`src/rtl/reg_bank_arbiter.sv`:
```
// reg_bank_arbiter: round-robin arbiter that sequences one read-before-write access
// at a time into an internal register bank and returns tagged read data.
module reg_bank_arbiter #(
   parameter int NREQ  = 4,
   parameter int IW    = 2,
   parameter int DEPTH = 4,
   parameter int AW    = 2,
   parameter int DW    = 8
) (
   input  logic               clk,
   input  logic               rst,
   input  logic [NREQ-1:0]    req,
   input  logic [NREQ-1:0]    wr,
   input  logic [NREQ*AW-1:0] addr,
   input  logic [NREQ*DW-1:0] wdata,
   output logic [NREQ-1:0]    gnt,
   output logic               rvalid,
   output logic [DW-1:0]      rdata,
   output logic [IW-1:0]      rid,
   output logic               busy
);
   typedef enum logic {IDLE, GRANT} state_t;
   state_t          state_q;
   logic [NREQ-1:0] gnt_q;
   logic [IW-1:0]   ptr_q, gid_q, rid_q, gid_d;
   logic            rvalid_q, busy_q;
   logic [DW-1:0]   rdata_q;
   logic [DW-1:0]   bank_q [DEPTH];
   logic [AW-1:0]   acc_addr;
   // Scan offsets from farthest to nearest so the nearest requester after ptr wins.
   always_comb begin
      gid_d = ptr_q;
      for (int o = NREQ; o >= 1; o--)
         if (req[ptr_q + IW'(o)]) gid_d = ptr_q + IW'(o);
   end
   assign acc_addr = addr[gid_q*AW +: AW];
   always_ff @(posedge clk or negedge rst) begin
      if (!rst) begin
         state_q  <= IDLE;
         gnt_q    <= '0;
         ptr_q    <= IW'(NREQ-1);
         gid_q    <= '0;
         rvalid_q <= 1'b0;
         busy_q   <= 1'b0;
         rdata_q  <= '0;
         rid_q    <= '0;
         for (int i = 0; i < DEPTH; i++) bank_q[i] <= '0;
      end else if (state_q == IDLE) begin
         rvalid_q <= 1'b0;
         if (|req) begin
            gnt_q   <= NREQ'(1) << gid_d;
            gid_q   <= gid_d;
            ptr_q   <= gid_d;
            busy_q  <= 1'b1;
            state_q <= GRANT;
         end
      end else begin
         rdata_q  <= bank_q[acc_addr];
         rid_q    <= gid_q;
         rvalid_q <= 1'b1;
         if (wr[gid_q]) bank_q[acc_addr] <= wdata[gid_q*DW +: DW];
         gnt_q    <= '0;
         busy_q   <= 1'b0;
         state_q  <= IDLE;
      end
   end
   assign gnt    = gnt_q;
   assign rvalid = rvalid_q;
   assign rdata  = rdata_q;
   assign rid    = rid_q;
   assign busy   = busy_q;
endmodule

```
`config.mk`:
```
export PLATFORM = ihp-sg13g2
export DESIGN_NAME = reg_bank_arbiter
export DESIGN_NICKNAME = d
export VERILOG_FILES = /design/src/rtl/reg_bank_arbiter.sv
export SDC_FILE = /design/constraint.sdc
export NUM_CORES = 1
export LEC_CHECK = 0
export BUFFER_PORTS_ARGS = -buffer_cell sg13g2_buf_2
export CELL_PAD_IN_SITES_DETAIL_PLACEMENT = 2
export CELL_PAD_IN_SITES_GLOBAL_PLACEMENT = 2
export CORE_ASPECT_RATIO = 0.9
export CORE_MARGIN = 20
export CORE_UTILIZATION = 39
export CTS_CLUSTER_SIZE = 4
export DETAILED_ROUTE_END_ITERATION = 8
export GPL_TIMING_DRIVEN = 0
export HOLD_SLACK_MARGIN = 0.06
export PLACE_DENSITY_LB_ADDON = 0.1
export SETUP_SLACK_MARGIN = 0.5
export SYNTH_ARGS = -nofsm -noshare
export SYNTH_HDL_FRONTEND = slang
export SYNTH_SLANG_ARGS = --single-unit
export TNS_END_PERCENT = 20
```
`constraint.sdc`:
```
create_clock -name clk -period 1.7 [get_ports clk]
set_input_delay 0 -clock clk [delete_from_list [all_inputs] [get_ports clk]]
set_output_delay 0 -clock clk [all_outputs]
set_load 0.02 [all_outputs]
```
==> results.json, run 1 <==
{
  "status": "finished clean",
  "crit_buf_inv": 4,
  "fp.coreArea_um2": 11200,
  "grt_max_degree": 9,
  "die_area_um2": 22000,
  "diodes": 0,
  "fin_hold_ws_ns": 0.0849,
  "setup_violations": 0,
  "dr_wl_metal4_um": 131,
  "cts-root-buf": "buf_4",
  "worst_pin_slew_ns": 0.428,
  "dp_hpwl_mm": 8.44,
  "wl_mm": 10.9,
  "power.leakage_nw": 384,
  "num_vias": 1772,
  "gp_congestion": 0.582,
  "path_cells": "buf_8, mux4_1, buf_8, buf_16, nand3b_1, nor2_2, buf_2, mux2_1",
  "p_per_area_nw_per_um2": 906,
  "crit_slowest_cell": "mux4_1",
  "gr-total-overflow": 0,
  "wl_metal3_mm": 4.72,
  "grt_pass1_vias": 2151,
  "drt_first_pass_iters": 4,
  "path_clk_slew_ns": 0.05,
  "slew_headroom_pct": 82.9,
  "track_usage_pct": 6.86,
  "fin_area_um2": 5600,
  "clk_latency_ns": 0.24,
  "io_pins": 66,
  "rows": 26,
  "rsz0062_at_grt": "yes",
  "die_x_um": 154,
  "die_h_um": 143,
  "ant_nets": 0,
  "syn_area_um2": 4570,
  "dr.first_iter.drc_count": 74,
  "cts_made_buffers": 9,
  "crit_fanout": 4,
  "end_kind": "flip-flop",
  "crit_family": "multiplexers",
  "slowest_delay_ns": 0.23,
  "syn_inst": 164,
  "fin_setup_tns_ns": 0,
  "fin_skew_ns": 0.00567,
  "drive_gt1_share_pct": 35.6,
  "fmax_mhz": 715,
  "period_share_pct": 82.2,
  "arrival_ns": 1.52,
  "yosysUniqueCellTypes": 23,
  "required_ns": 1.82,
  "peakVddDrop_uv": 11500,
  "final_hold_viol_count": 0,
  "syn_to_final_growth_pct": 22.6,
  "wl_metal2_mm": 6.04,
  "min_period_ns": 1.40,
  "worstSetupPathType": "reg2reg",
  "synth_fp_nets": 214,
  "finalMaxSlewViolations": 0,
  "nets": 316,
  "finalNonFillerCells": 267,
  "htreeDepth": 3,
  "avgViaCountPerCell": 6.64,
  "seq_area_frac_synth_pct": 56.8,
  "nWellTaps": 0,
  "wl_per_cell_um": 40.8,
  "antenna_found_initial": 0,
  "clock_sinks": 53,
  "yosysWarnings": 1,
  "drv_fanout": 0,
  "cts_hold_buf": 0,
  "cp-start-kind": "flip-flop",
  "cts_tree": "built",
  "syn_avg_cell_area_um2": 27.9,
  "maxCapViolCount": 0,
  "cpMostUsedCell": "buf_8",
  "io_buffer_count": 65,
  "dpl-instance-area_um2": 5260,
  "synth_seq_cells": 53,
  "drc": 0,
  "place_inst": 243,
  "hold_path.class": "in2async",
  "grt_pass1_wl_mm": 16.0,
  "initial_core_util_pct": 40.9,
  "cts_max_path_buffers": 2
}
-- cell usage after synthesis --
cell type  number  share of area, %
buf_4           1              0.32
mux2_1         43                17
mux4_1         19                16
nor4_1          1              0.24
nand2_1         6              0.95
nand3_1         1              0.20
and3_1          1              0.28
buf_1           3              0.48
nand3b_1        1              0.28
o21ai_1         7               1.4
buf_2           2              0.40
nor2b_1         1              0.20
a21oi_1         5              0.99
inv_1           4              0.48
buf_8           2               1.0
nor3_1          2              0.40
nand2b_1        2              0.40
nor2_2          3              0.71
dfrbpq_1       53                57
or3_1           1              0.28
or4_1           1              0.32
or2_1           3              0.60
nor2_1          2              0.32
-- per-stage QoR --
stage | setup slack, ns | utilization [%] | power (W)
2_1_floorplan | 0.463 | - | 0.00396
3_3_place_gp | 0.282 | 46.1 | 0.00438
3_5_place_dp | -0.0328 | 47.0 | 0.00452
4_1_cts | 0.298 | 49.9 | 0.00510
5_1_grt | 0.248 | 50.1 | 0.00531
6_report | 0.302 | 50.1 | 0.00507
-- cells by family after synthesis --
| logic type | after synthesis | synth area share [%] |
|---|---|---|
| AO/OA/AOI/OAI | 12 | 2.38 |
| multiplexers | 62 | 32.9 |
| AND/OR/NAND/NOR | 25 | 5.16 |
| flip-flops | 53 | 56.8 |
| buffers and inverters | 12 | 2.70 |
-- timing repair --
item,in CTS,in global routing
cloned,0,0
setup buffers,11,1
resized for setup,11,2
pin swaps,3,2
endpoints found under the setup margin,40,39
-- worst paths after layout --
check | startpoint | endpoint | slack (ns) | depth (start not counted)
worst min-delay path | rst | gnt[2] | 0.08 | 2
min in group clk | req[2] | busy | 0.09 | 3
worst max register to register | gid_q[0] | bank_q[27] | 0.30 | 8
worst max-delay path | gid_q[0] | bank_q[27] | 0.30 | 8
max in group asynchronous | rst | bank_q[11] | 1.06 | 4
worst min register to register | state_q | rvalid | 0.22 | 0
-- state kept, by name, indices dropped and copies added (netlist names) --
name     count
gid_q        2
rvalid       1
bank_q      32
rdata        8
ptr_q        2
gnt          4
busy         1
rid          2
state_q      1
-- cells in the final DEF (no fill, tap or decap) --
master,count
buf_1,17
inv_1,7
nor2b_1,1
buf_2,73
or3_1,1
a21oi_1,5
nor3_1,2
and3_1,1
dfrbpq_2,1
nand3_1,1
buf_4,13
o21ai_1,7
mux4_1,19
nor2_2,3
dfrbpq_1,52
nand2_1,6
nand3b_1,1
or2_1,3
or4_1,1
mux2_1,43
buf_16,1
buf_8,4
nor2_1,2
nand2b_1,2
nor4_1,1
-- per-layer routing --
metal	vias to the layer above	global-route usage, %	share of wire (%)
Metal1	886	-	-
Metal2	869	17.6	55
Metal3	17	10.6	43
Metal4	0	0.215	1.2
Metal5	-	0	0
-- cell type report --
| type | count | area (um2) |
|---|---|---|
| plain buffers | 8 | 102 |
| clock buffers | 9 | 131 |
| clock inverters | 3 | 16.3 |
| fillers | 640 | 5580 |
| inverters | 4 | 21.8 |
| multi-input cells | 99 | 1850 |
| flip-flops and latches | 53 | 2600 |
| repair buffers | 91 | 882 |
-- report_power, final --
group	total, W	internal (W)	switching [W]
clock	0.000473	0.000201	0.000272
sequential	0.00270	0.00250	0.000206
combinational	0.00190	0.00113	0.000767
Power figures use the tool's default switching activity.
==> run 2, diff against run 1 <==
CORE_UTILIZATION = 35   (was 39)
clock period = 1.19 ns   (was 1.7 ns; I/O delays follow)
==> results.json, run 2 (synthesis results as in run 1) <==
{
  "gr-total-overflow": 0,
  "cts_made_buffers": 9,
  "wl_per_cell_um": 40.4,
  "track_usage_pct": 6.25,
  "final_core_util_pct": 46.3,
  "top_register": "bank_q",
  "syn_to_final_growth_pct": 24.2,
  "io_buffer_count": 65,
  "fillCellCount": 733,
  "final_common_cell": "buf_2",
  "die_h_um": 148,
  "period_share_pct": 113,
  "cpMostUsedCell": "buf_8",
  "grt_max_degree": 9,
  "rows": 27,
  "avgViaCountPerCell": 6.59,
  "min_period_ns": 1.35,
  "dr.first_iter.drc_count": 54,
  "die_area_um2": 23800,
  "path_clk_slew_ns": 0.06,
  "worstSetupPathType": "reg2reg",
  "status": "finished with violations",
  "initial_core_util_pct": 37.3,
  "largest_register_ffs": 32,
  "num_vias": 1746,
  "end_kind": "flip-flop",
  "io_pins": 66,
  "final_cell_mix": "buf_2 (74), dfrbpq_1 (53), mux2_1 (43), mux4_1 (19), buf_4 (11)",
  "required_ns": 1.30,
  "nWellTaps": 0,
  "cts_tree": "built",
  "diodes": 0,
  "grt_pass1_wl_mm": 16.1,
  "drv_fanout": 0,
  "drc": 0,
  "hold_path.class": "in2reg",
  "rsz0062_at_grt": "yes",
  "slew_headroom_pct": 83.1,
  "fin_ws_ns": -0.157,
  "peakVddDrop_uv": 7660,
  "cts_max_path_buffers": 2,
  "fin_skew_ns": 0.0109,
  "worst_pin_slew_ns": 0.423,
  "dpl-instance-area_um2": 5250,
  "clock_sinks": 53,
  "fp.coreArea_um2": 12200,
  "setup_violations": 40,
  "cp-start-kind": "flip-flop",
  "fmax_mhz": 742,
  "nets": 314,
  "crit_buf_inv": 5,
  "htreeDepth": 3,
  "final_hold_viol_count": 0,
  "cts-root-buf": "buf_4",
  "finalMaxSlewViolations": 0,
  "slowest_delay_ns": 0.21,
  "fin_area_um2": 5680,
  "clk_latency_ns": 0.24,
  "gp_congestion": 0.573,
  "crit_family": "buffers and inverters",
  "dp_hpwl_mm": 8.40,
  "crit_slowest_cell": "mux4_1",
  "p_per_area_nw_per_um2": 1300,
  "antenna_found_initial": 0,
  "crit_fanout": 8,
  "wl_mm": 10.7,
  "drt_first_pass_iters": 4,
  "arrival_ns": 1.46,
  "fin_setup_tns_ns": -4.93,
  "die_x_um": 160,
  "maxCapViolCount": 0,
  "ant_nets": 0,
  "drive_gt1_share_pct": 37.7,
  "power.leakage_nw": 448,
  "path_cells": "buf_8, mux4_1, buf_8, buf_16, buf_1, nand3_1, or2_1, buf_8, mux2_1",
  "violations": "setup timing",
  "grt_pass1_vias": 2012
}
==> run 2: cell count changes in the layout (fill, tap and decap cells not counted), sizes merged <==
cell  change
buf       -2
==> run 2: path summary, 6_finish.rpt <==
| check | startpoint | end | slack, ns | depth (start not counted) |
|---|---|---|---|---|
| hold / removal | req[2] | busy | 0.06 | 3 |
| setup reg to reg | gid_q[0] | bank_q[7] | -0.16 | 9 |
| max in group asynchronous | rst | bank_q[18] | 0.62 | 4 |
| hold reg to reg | state_q | rvalid | 0.21 | 0 |
| min in group asynchronous | rst | rdata[2] | 0.09 | 2 |
| setup / recovery | gid_q[0] | bank_q[7] | -0.16 | 9 |
==> run 2: through the flow <==
stage | instances | hold WS, ns | power, W | setup slack (ns)
2_1_floorplan | 164 | 0.0970 | 0.00566 | -0.0468
3_3_place_gp | 229 | 0.195 | 0.00628 | -0.226
3_5_place_dp | 242 | 0.201 | 0.00644 | -0.550
4_1_cts | 264 | 0.0331 | 0.00740 | -0.148
5_1_grt | 265 | 0.0674 | 0.00770 | -0.232
6_report | 265 | 0.0626 | 0.00736 | -0.157
==> run 2: per-layer routing <==
metal	global-route usage, %	up-vias	wire length [um]
Metal3	9.81	15	4740
Metal5	0	-	0
Metal1	-	883	-
Metal2	16.0	848	5930
Metal4	0	0	38
==> run 2: worst reg2reg max path, delay by kind of cell (launching register included) <==
kind	cells	stage delay, ns
buffers and inverters	5	0.41
muxes	2	0.35
and+or+nand+nor	2	0.27
DFF	1	0.19
==> run 2: timing repair <==
action                                 CTS  global route
setup buffers                           10             1
endpoints found under the hold margin    1             0
setup endpoints to repair               52            60
gates resized for setup                 19             6
pin swaps                                3             3
==> run 2: power by group <==
part | switching, W | internal (W)
combinational | 0.00109 | 0.00174
sequential | 0.000293 | 0.00356
clock | 0.000385 | 0.000287
total | 0.00177 | 0.00559
==> run 2: final cells by class <==
cell class                      instances  area, um2  share of cell area [%]
Buffer                                  8        131                    2.30
Clock buffer                            9        131                    2.30
Clock inverter                          3       16.3                   0.288
Inverter                                4       21.8                   0.384
Multi-Input combinational cell         99       1860                    32.7
Sequential cell                        53       2600                    45.7
Timing Repair Buffer                   89        924                    16.3
==> run 3, diff against run 2 <==
CORE_MARGIN = 24   (was 20)
REMOVE_ABC_BUFFERS = 1   (was default)
==> results.json, run 3 (synthesis results as in run 1) <==
{
  "initial_core_util_pct": 36.0,
  "finalNonFillerCells": 265,
  "end_kind": "flip-flop",
  "wl_per_cell_um": 41.9,
  "hold_path.class": "in2reg",
  "crit_fanout": 6,
  "power_w": 0.00733,
  "final_hold_viol_count": 0,
  "io_pins": 66,
  "dpl-instance-area_um2": 5180,
  "fin_area_um2": 5700,
  "final_core_util_pct": 44.9,
  "ant_nets": 0,
  "grt_util_metal2_pct": 14.3,
  "dr.first_iter.drc_count": 50,
  "gr-total-overflow": 0,
  "worstSetupEndpoint": "bank_q[17]",
  "hp-start": "req[2]",
  "drive_gt1_share_pct": 40.4,
  "timing.rr.end": "bank_q[17]",
  "reg2regPathDepth": 6,
  "maxCapViolCount": 0,
  "wl_mm": 11.1,
  "peakVddDrop_uv": 12200,
  "grt_pass1_wl_mm": 16.2,
  "finalMaxSlewViolations": 0,
  "place_inst": 238,
  "final_cell_mix": "buf_2 (67), dfrbpq_1 (49), mux2_1 (43), mux4_1 (19), buf_1 (17)",
  "clock_sinks": 53,
  "min_period_ns": 1.29,
  "cts-root-buf": "buf_4",
  "worst_pin_slew_ns": 0.300,
  "largest_register_ffs": 32,
  "period_share_pct": 109,
  "cts_tree": "built",
  "setup_violations": 38,
  "syn_to_final_growth_pct": 24.7,
  "grt_util_metal4_pct": 0,
  "die_area_um2": 26300,
  "crit_slowest_cell": "mux4_1",
  "io_buffer_count": 65,
  "use_metal3_pct": 9.33,
  "drc": 0,
  "cts_max_path_buffers": 2,
  "fin_ws_ns": -0.102,
  "arrival_ns": 1.42,
  "p_per_area_nw_per_um2": 1290,
  "r2r_setup_slack_ns": -0.10,
  "slew_headroom_pct": 88.0,
  "rsz0062_at_grt": "yes",
  "fp.coreArea_um2": 12700,
  "die_x_um": 168,
  "violations": "setup timing",
  "fin_hold_ws_ns": 0.0356,
  "htreeDepth": 3,
  "r2r-start": "gid_q[0]",
  "hold_path_depth": 3,
  "nets": 314,
  "die_h_um": 156,
  "status": "finished with violations",
  "cp-start-kind": "flip-flop",
  "cts_made_buffers": 9,
  "path_cells": "buf_8, mux4_1, nand3b_1, nor2_2, buf_8, mux2_1",
  "avgViaCountPerCell": 6.49,
  "grt_max_degree": 9,
  "clk_latency_ns": 0.24,
  "power.leakage_nw": 474,
  "grt_pass1_vias": 2014,
  "nWellTaps": 0,
  "worstSetupPathType": "reg2reg",
  "path_clk_slew_ns": 0.05,
  "final_common_cell": "buf_2",
  "antenna_found_initial": 0,
  "drv_fanout": 0,
  "fmax_mhz": 774,
  "slowest_delay_ns": 0.28,
  "fin_skew_ns": 0.00750,
  "drt_first_pass_iters": 4,
  "diodes": 0,
  "cpMostUsedCell": "buf_8",
  "num_vias": 1720,
  "busiest_layer": "Metal2",
  "crit_start": "gid_q[0]",
  "required_ns": 1.32,
  "gp_congestion": 0.552,
  "dp_hpwl_mm": 8.63,
  "track_usage_pct": 5.75,
  "rows": 28,
  "top_register": "bank_q"
}
==> run 3: worst min-delay path by stage <==
stage	slack (ns)	endpoint
after floorplan	0.1	bank_q[0]
after global placement	0.25	rvalid
after detailed placement	0.25	rvalid
after CTS	0.05	busy
after global routing	0.04	busy
final	0.04	busy
==> run 3: metal layers <==
layer   wire length [um]  up-vias  part of all wire [%]
Metal3              4960        3                    45
Metal4                23        0                  0.21
Metal5                 0        -                     0
Metal1                 -      881                     -
Metal2              6120      836                    55
==> run 3: final cells by class <==
type | count | area, um2
fill | 770 | 7000
multi-input combinational | 99 | 1900
sequential | 53 | 2600
clock inverter | 3 | 16.3
inverter | 4 | 21.8
clock buffer | 9 | 131
timing repair buffer | 97 | 1020
==> run 3: worst max-delay path, delay by kind of cell (launching register included) <==
kind                   cells  cell delay [ns]
DFF                        1             0.21
buffers and inverters      2             0.21
muxes                      2             0.44
and+or+nand+nor            2             0.33
==> run 3: where the power goes <==
part	internal (W)	total (W)	switching (W)
Combinational	0.00166	0.00276	0.00110
Clock	0.000287	0.000679	0.000392
Sequential	0.00357	0.00388	0.000311
Total	0.00552	0.00733	0.00180
==> run 3: what timing repair did <==
item	CTS	global route
setup buffers	13	2
pin swaps	7	10
gates cloned	0	0
setup endpoints to repair	53	58
gates resized for setup	23	12
endpoints found under the hold margin	1	1
==> run 3: metrics by stage <==
step | TNS, ns | setup WS (ns)
4_1_cts | -1.52 | -0.0765
2_1_floorplan | -17.14 | -0.468
5_1_grt | -5.22 | -0.168
3_3_place_gp | -34.03 | -0.938
3_5_place_dp | -28.13 | -0.867
6_report | -2.84 | -0.102
